===== src/rtl/sat_search_controller.sv =====
// -----------------------------------------------------------------------------
// sat_search_controller
//
// Walks every NVARS-bit assignment from 0 up to all-ones. Each candidate is
// driven onto the external clause evaluator and held for STEP_DIV cycles.
// The returned sat flag is sampled on the last cycle of that dwell. The block
// then latches the solution, declares the space exhausted, or steps to the
// next candidate. It also owns the board status: the RGB colour code and the
// LEDs that mirror the candidate.
//
// Ports
//   clk        system clock, rising edge
//   reset      asynchronous, active-high reset
//   start      1-cycle pulse: start a search from candidate 0 (ignored in EVAL)
//   abort      1-cycle pulse: return to IDLE from any state (beats start)
//   sat        evaluator result for the candidate currently driven
//   candidate  assignment presented to the evaluator
//   solution   latched satisfying assignment, valid while found=1
//   LED        registered mirror of candidate
//   RGB        001 red (idle/searching), 010 green (found), 100 blue (none)
//   busy       high while searching
//   done       high once the search has ended (found or exhausted)
//   found      high when a satisfying assignment was latched
// -----------------------------------------------------------------------------
module sat_search_controller #(
   parameter int NVARS    = 3,
   parameter int STEP_DIV = 4   // dwell in cycles, must be >= 2
) (
   input  logic             clk,
   input  logic             reset,
   input  logic             start,
   input  logic             abort,
   input  logic             sat,
   output logic [NVARS-1:0] candidate,
   output logic [NVARS-1:0] solution,
   output logic [NVARS-1:0] LED,
   output logic [2:0]       RGB,
   output logic             busy,
   output logic             done,
   output logic             found
);

   localparam int              CW       = $clog2(STEP_DIV);
   localparam logic [CW-1:0]   CNT_LAST = CW'(STEP_DIV - 1);
   localparam logic [2:0]      RGB_RED   = 3'b001;
   localparam logic [2:0]      RGB_GREEN = 3'b010;
   localparam logic [2:0]      RGB_BLUE  = 3'b100;

   typedef enum logic [1:0] {
      IDLE,
      EVAL,
      FOUND,
      NONE
   } state_t;

   state_t        state;
   logic [CW-1:0] cnt;

   // Single registered FSM. Every output is a flop, so each branch below sets
   // exactly the outputs that change on that edge; the rest hold their value.
   // NOTE: all state here is assigned with <= so every flop samples the values
   // from before the edge; mixing in = would make results depend on statement
   // order and break the one-cycle timing of the search.
   always_ff @(posedge clk or posedge reset) begin
      if (reset) begin
         state     <= IDLE;
         candidate <= '0;
         solution  <= '0;
         LED       <= '0;
         RGB       <= RGB_RED;
         busy      <= 1'b0;
         done      <= 1'b0;
         found     <= 1'b0;
         cnt       <= '0;
      end else if (abort) begin
         // abort takes priority over start; solution is deliberately kept
         state     <= IDLE;
         candidate <= '0;
         LED       <= '0;
         RGB       <= RGB_RED;
         busy      <= 1'b0;
         done      <= 1'b0;
         found     <= 1'b0;
         cnt       <= '0;
      end else begin
         case (state)
            IDLE: begin
               if (start) begin
                  state     <= EVAL;
                  candidate <= '0;
                  LED       <= '0;
                  cnt       <= '0;
                  busy      <= 1'b1;
               end
            end

            EVAL: begin
               // sat is only meaningful once the evaluator has settled, i.e.
               // on the final cycle of the dwell; earlier values are ignored.
               if (cnt == CNT_LAST) begin
                  if (sat) begin
                     state    <= FOUND;
                     solution <= candidate;
                     found    <= 1'b1;
                     done     <= 1'b1;
                     busy     <= 1'b0;
                     RGB      <= RGB_GREEN;
                  end else if (&candidate) begin
                     // last candidate rejected: hold at all-ones, never wrap
                     state <= NONE;
                     done  <= 1'b1;
                     busy  <= 1'b0;
                     RGB   <= RGB_BLUE;
                  end else begin
                     candidate <= candidate + 1'b1;
                     LED       <= candidate + 1'b1;
                     cnt       <= '0;
                  end
               end else begin
                  cnt <= cnt + 1'b1;
               end
            end

            FOUND, NONE: begin
               if (start) begin
                  state     <= EVAL;
                  candidate <= '0;
                  LED       <= '0;
                  solution  <= '0;
                  cnt       <= '0;
                  busy      <= 1'b1;
                  done      <= 1'b0;
                  found     <= 1'b0;
                  RGB       <= RGB_RED;
               end
            end

            default: state <= IDLE;
         endcase
      end
   end

endmodule


===== config.mk =====
export PLATFORM = ihp-sg13g2
export DESIGN_NAME = sat_search_controller
export DESIGN_NICKNAME = d
export VERILOG_FILES = /design/src/rtl/sat_search_controller.sv
export SDC_FILE = /design/constraint.sdc
export NUM_CORES = 1
export LEC_CHECK = 0
export ABC_AREA = 1
export BUFFER_PORTS_ARGS = -buffer_cell sg13g2_buf_4
export CORE_AREA = 24 24 87 90
export DETAILED_ROUTE_END_ITERATION = 8
export DIE_AREA = 0 0 111 114
export PLACE_DENSITY = 0.74
export SLEW_MARGIN = 40
export SYNTH_ARGS = -nofsm -noshare
export SYNTH_HDL_FRONTEND = slang
export SYNTH_SLANG_ARGS = --single-unit

===== constraint.sdc =====
create_clock -name clk -period 0.8 [get_ports clk]
set_input_delay 0.12 -clock clk [delete_from_list [all_inputs] [get_ports clk]]
set_output_delay 0.12 -clock clk [all_outputs]
set_load 0.01 [all_outputs]

==> results list, run 1 <==
* Share of cells above drive strength 1: 0.343
- STA classifies the critical path endpoint as a flop.
* Die Y-Extent: roughly 110 um
* Post-detailed-route DRC marker count: 0
* Count of distinct cell types in the synthesized netlist: 15
* CTS Root Cell: buf_2
- Of the available clock period, the critical path in the final layout requires 1.08.
- The worst-case IR drop observed on VDD is approximately 28 mV.
* Mapped cell area: between 1500 and 2000 um^2
* Maximum fanout along the worst path: 4
* GRT Resource Usage Total: 0.0409
- The total overflow left after global routing is 0.
* Placeable core region: between 3000 and 4000 um^2
* Final total negative setup slack: -676 ps
* DIE AREA: 12,700 um^2
- The number of global-route vias before repair was around 900.
- The flow ran to the end, but the final reports show violations.
- The max-fanout violation count is 0.
- Number of vias per cell after detailed routing: 5.14
- Before CTS, the worst setup slack after placement is -67.0 ps.
- Effective utilization at floorplan: 0.398
- Initial antenna violation count: 0
* Maximum achievable frequency: roughly 1.2 GHz
- Remaining antenna violation count: 0
- Share of the yosys chip area belonging to registers: 0.517
- Net count of the finished layout: 170
- After detailed routing, the average wire length per cell comes to 20.4 um.
- Once routing completed, OpenROAD measured the worst setup slack at -65.8 ps.
- Of the total power, the share spent switching nets is 0.279.
* Total CTS buffers: 5
- Number of H-tree levels: 2
- The floorplan has 16 rows.
- Failing checks: setup timing
* Max Transition Viols Final: 0
- Headroom to the max-slew limit came out at 0.935.
- The congestion estimate from routability-driven global placement came to 0.510.
- TritonCTS built the clock tree.
- Count of fill cells added during filler insertion: approximately 220
* Iter 0 DRT Violations: 116
* Worst-path clk slew: approximately 50 ps
- 20 I/O pins were placed.
- After technology mapping, the gate count stands at 109.
* Buffers added on ports: 19
- Layout-stage area growth over the synthesis result: 41.9%
- The die is 111 um wide.
- Number of optimization iterations in the first detailed-route pass: 4
* Critical path startpoint category: flop
- Power density relative to cell area: approximately 1200 nW/um^2
* Synthesis warning total: 1
* Flip-flop and latch count after synthesis: 16
* Synthesized Nets: 114
- The number of antenna diodes in the final layout is 0.
- Max clock buf depth: 2
- Worst skew pair latency: approximately 200 ps
* First-pass GRT wire length: about 5.4 mm
- Setup violations remaining at the end of the flow were counted as 14.
* Pin count of the biggest net entering global routing: 9
- The wire-length estimate of the detail-placed layout is ~2.6 mm.
- After detailed routing, the total wire length is between 3 and 4 mm.
- Clock network fraction of design power: 0.138
- CP Data Required Time: between 800 and 900 ps
- In this run the static leakage power is about 120 nW.
- The tightest min-delay check is of the primary input to flop type.
* Final critical path time including I/O delays and setup: between 800 and 900 ps
* Final hold violation count: 0
* Total number of vias: roughly 850
* Transition time of the tightest slew-check pin: about 160 ps
- Pint: roughly 1.9 mW
* Data arrival, critical path: ~940 ps
- N_taps: 0
- Net load switching power: around 730 uW
* Relative contribution of combinational cells to total power: 0.343
- Setup skew after layout: 6.55 ps
* Setup repair after global routing missed its margin: yes
- For this design, the sink count on the clock tree is 16.
- Of the total power, registers draw 0.519.
- Mean instance size in the synthesized netlist: around 14 um^2
* Critical path start-end classification: flop to flop
* Max-cap violation count: 0
## cell type report
type	count	area (um^2)	area share
multi-input cells	74	660	0.307
inverters	16	94.3	0.0439
flip-flops and latches	16	789	0.367
repair buffers	52	539	0.251
clock buffers	8	67.1	0.0312
## Yosys cell counts (all sizes together)
cell type / count / area share
nand2b: 1 / 0.0060
xnor2: 1 / 0.0096
buf: 3 / 0.014
inv: 16 / 0.061
a21oi: 4 / 0.024
nand3: 7 / 0.042
nand2: 35 / 0.17
nor3: 2 / 0.012
nand4: 2 / 0.014
nor2: 14 / 0.077
o21ai: 8 / 0.048
dfrbpq: 16 / 0.52
## placed cells by master (no fill, tap or decap), drive strengths merged
master,n
buf,60
nand2,35
inv,16
dfrbpq,16
nor2,14
o21ai,8
nand3,7
a21oi,4
nor3,2
nand4,2
xnor2,1
nand2b,1
## sequential cells by signal (all words and copies together), names as in the netlist
| signal | cells |
|---|---|
| LED | 3 |
| RGB | 3 |
| solution | 3 |
| cnt | 2 |
| state | 2 |
| busy | 1 |
| done | 1 |
| found | 1 |
## cell families (layout without fill, tap and decap cells)
group,count (synthesis),in the layout,synth area share
simple gates,61,61,0.326
buf+inv,19,76,0.0754
flops,16,16,0.517
compound gates,12,12,0.0719
xor+xnor,1,1,0.00958
## power by group through the flow
stage / clock network (mW) / registers (mW) / logic, mW
floorplan: 0 / 1.41 / 0.355
global placement: 0 / 1.37 / 0.759
detailed placement: 0 / 1.37 / 0.772
CTS: 0.369 / 1.36 / 0.810
global route: 0.404 / 1.37 / 1.00
finish: 0.360 / 1.36 / 0.899
## critical path, cell delays in order (launching register included)
cell      delay [ps]
dfrbpq_2         200
nor2_2            90
nand2_2           70
buf_4            100
inv_4             30
nand3_1          100
buf_2            120
o21ai_1           30
## stage by stage
| stage | hold slack [ps] | power (mW) | utilization | std cells | instance area (um^2) |
|---|---|---|---|---|---|
| 6_report | 217 | 2.62 | 0.565 | 166 | 2150 |
| 5_1_grt | 208 | 2.78 | 0.565 | 166 | 2150 |
| 4_1_cts | 212 | 2.54 | 0.547 | 161 | 2080 |
| 3_5_place_dp | 280 | 2.15 | 0.517 | 151 | 1970 |
| 3_3_place_gp | 282 | 2.13 | 0.517 | 151 | 1970 |
| 2_1_floorplan | 266 | 1.77 | - | 109 | 1520 |
## worst paths after layout
check                       startpoint           to  slack, ps  depth (start not counted)
max                           state[1]     state[1]        -70                          7
min                                sat        found        220                          4
max reg2reg                   state[1]     state[1]        -70                          7
min reg2reg                solution[2]  solution[2]        290                          2
max in group asynchronous        reset  solution[0]        490                          3
min in group asynchronous        reset     state[1]        290                          3
## layer usage
layer	global-route usage	routed length (um)	vias to the layer above
Metal3	0.0605	1470	23
Metal1	-	-	461
Metal5	0	0	-
Metal4	0.00617	195	0
Metal2	0.104	1730	369
## what timing repair did
item / CTS / global route
resized for setup: 10 / 7
pin swaps: 5 / 9
endpoints found under the hold margin: 0 / 0
hold buffers: 0 / 0
setup buffers: 2 / 5
setup endpoints to repair: 17 / 22
No activity file was read; power rests on OpenSTA's default activity.
==> run 2, diff against run 1 <==
--- a/config.mk
+++ b/config.mk
@@ -5,12 +5,11 @@
 export SDC_FILE = /design/constraint.sdc
 export NUM_CORES = 1
 export LEC_CHECK = 0
-export ABC_AREA = 1
 export BUFFER_PORTS_ARGS = -buffer_cell sg13g2_buf_4
 export CORE_AREA = 24 24 87 90
 export DETAILED_ROUTE_END_ITERATION = 8
 export DIE_AREA = 0 0 111 114
-export PLACE_DENSITY = 0.74
+export PLACE_DENSITY = 0.71
 export SLEW_MARGIN = 40
 export SYNTH_ARGS = -nofsm -noshare
 export SYNTH_HDL_FRONTEND = slang
==> run 2 against run 1 <==
The flow still finishes with violations (setup timing). Combinational power shrank 85%. Sequential power shrank 19%. First-iteration DRC count shrank 36%. Critical path depth down 3. Largest cell class unchanged.
==> results list, run 2 <==
- Outcome: finished, violations left
- The checks that failed: setup timing.
- Across the run, the number of max-cap violations was 0.
- Library cell with the highest instance count after synthesis: dfrbpq_1
- Worst hold margin: 160 ps
- Total non-filler cell area in the finished layout: between 1500 and 2000 um^2
* Post-synthesis cell type with the largest combined area: dfrbpq_1
- WL/cell: between 20 and 25 um
- Final worst-path cycle share: 1.15
- The flow inserted 0 tap cells.
- Counting every sink on the clock net gives 16.
- Share of the yosys chip area belonging to registers: 0.555
- Synthesized Nets: 90
- Before antenna repair, the detailed router went through 4 iterations.
- CP Data Required Time: 830 ps
- Critical path startpoint category: flop
* Number of vias per cell after detailed routing: approximately 5.7
- 20 I/O pins were placed.
* Maximum achievable frequency: approximately 1.1 GHz
- The synthesized design contains 16 register bits.
* Count of distinct cell types in the synthesized netlist: 21
- At the pin with the least slew margin, the transition time is roughly 170 ps.
- The detailed router placed 750 vias in this run.
- Synthesis warning total: 1
* Post-detailed-route DRC marker count: 0
- Mapped cell area: around 1400 um^2
* Hold-fix buffers, CTS: 0
- For this run the aggregate overflow at the end of global routing stands at 0.
- Net count of the finished layout: ~140
* Leakage dissipation: 124 nW
* Vias in the first global route: between 700 and 800
- Data arrival, critical path: ~960 ps
- Setup crit end kind: flop
* Setup repair after global routing missed its margin: yes
* Power density relative to cell area: between 700 and 800 nW/um^2
* Final hold violation count: 0
* GRT Resource Usage Total: 0.0368
- Final critical path time including I/O delays and setup: about 900 ps
- Iter 0 DRT Violations: 74
- Post-Route WL: roughly 3.2 mm
- Prevailing post-synth register cell: dfrbpq_1
* TritonCTS clock tree: built
- Min-delay worst type: primary input to asynchronous set/reset pin
- Total CTS buffers: 5
- Most frequent cells after synthesis: 16 x dfrbpq_1, 14 x a21oi_1, 9 x o21ai_1, 8 x nand2_1, 6 x inv_1
- Setup skew after layout: between 3 and 4 ps
- The clock tree synthesis step divided the H-tree into 2 levels.
* Share of Yosys cell area claimed by the top area cell type: 0.555
- Die outline width: 111 um
- Area after DPL: between 1500 and 2000 um^2
- In this run the remaining antenna-violating nets after routing total 0.
- Critical path start-end classification: flop to flop
* Max-fanout violation count: 0
- Setup slack on the worst reg-to-reg path comes out at -120 ps.
- Peak supply drop: 8.88 mV
- Setup violations remaining at the end of the flow were counted as 10.
- Finished Core Util: 0.522
- In this run the tightest slew margin relative to its limit is 0.932.
- DP HPWL: ~2.4 mm
- In the final layout, the share of cells above drive strength 1 is 0.417.
- The die is approximately 110 um tall.
- Maximum fanout along the worst path: 6
* Worst skew pair latency: ~180 ps
- The die covers roughly 13,000 um^2.
- Initial antenna violation count: 0
- Top area cells in the synthesized netlist: dfrbpq_1 56%, a21oi_1 9.0%, o21ai_1 5.8%, nand2_1 4.1%, nand3b_1 3.6%
- Worst-path clk slew: 50 ps
* Largest registers: LED (3), RGB (3), solution (3)
- The layout has roughly 230 filler cells.
- Top library cells by usage in the layout, fill and taps aside: 19 x buf_1, 19 x buf_4, 13 x buf_2, 10 x dfrbpq_1, 10 x a21oi_1
- Setup slack of the critical path after layout: -123 ps
* Mean instance size in the synthesized netlist: roughly 17 um^2
* Layout-stage area growth over the synthesis result: 40.6%
- Entering global routing, the biggest net connects 9 pins.
- Number of rows in the core area: 16
- Max clock buf depth: 2
- Count of mapped cells out of synthesis: 85
- Placeable core region: roughly 3800 um^2
- The initial utilization of the core area, before any placement, comes to 0.371.
* First-pass GRT wire length: slightly below 5 mm
- CTS Root Cell: buf_2
- Summing all multi-input logic gate instances after layout gives 626 um^2.
* Ant diodes: 0
- RePlAce Congestion: ~0.52
- The count of buffers added on input and output ports is 19.
* Max Transition Viols Final: 0
- In the final layout, flip-flops and latches occupy between 700 and 800 um^2.
## run 2: worst max-delay path, cell delays in order (launching register included)
cell,delay (ps)
dfrbpq_2,190
nand2b_2,160
nor2_1,160
a21oi_1,110
nor4_1,150
## run 2: metrics by stage
| step | cells | TNS [ps] | total power [mW] | worst slack (ps) |
|---|---|---|---|---|
| floorplan | 85 | -39.0 | 1.17 | -9.80 |
| global placement | 121 | -344 | 1.23 | -74.6 |
| detailed placement | 121 | -625 | 1.24 | -111 |
| CTS | 132 | -374 | 1.58 | -96.6 |
| global route | 132 | -1300 | 1.64 | -159 |
| finish | 132 | -415 | 1.58 | -123 |
## run 2: routing by layer
metal	wire, um	track usage	share of wire	up-vias
Metal1	-	-	-	399
Metal4	55	0	0.017	0
Metal5	0	0	0	-
Metal3	1340	0.0537	0.41	13
Metal2	1840	0.0999	0.57	338
## run 2: final cells by class
type / instances / area share
Sequential cell: 16 / 0.400
Multi-Input combinational cell: 59 / 0.315
Timing Repair Buffer: 43 / 0.234
Clock buffer: 8 / 0.0338
Inverter: 6 / 0.0165
## run 2: report_power, final
| group | internal [mW] | switching [mW] |
|---|---|---|
| clock network | 0.165 | 0.180 |
| registers | 1.09 | 0.00961 |
| logic | 0.0636 | 0.0745 |
## run 2: logic make-up after synthesis
kind of cell / after synthesis / share of synthesized area
and+or+nand+nor: 33 / 0.228
buffers and inverters: 10 / 0.0437
AOI/OAI and AO/OA: 26 / 0.173
DFF: 16 / 0.555
## run 2: what timing repair did
action / CTS / global route
pin swaps: 17 / 8
gates resized for setup: 12 / 10
endpoints found under the setup margin: 17 / 20
setup buffers: 3 / 0
## run 2: worst paths after layout
path,startpoint,to,cells past startpoint
hold / removal,reset,LED[2],2
setup reg to reg,state[1],RGB[2],4
hold reg to reg,solution[0],solution[0],2
max in group asynchronous,reset,RGB[0],3
min in group clk,start,busy,3
setup / recovery,state[1],RGB[2],4
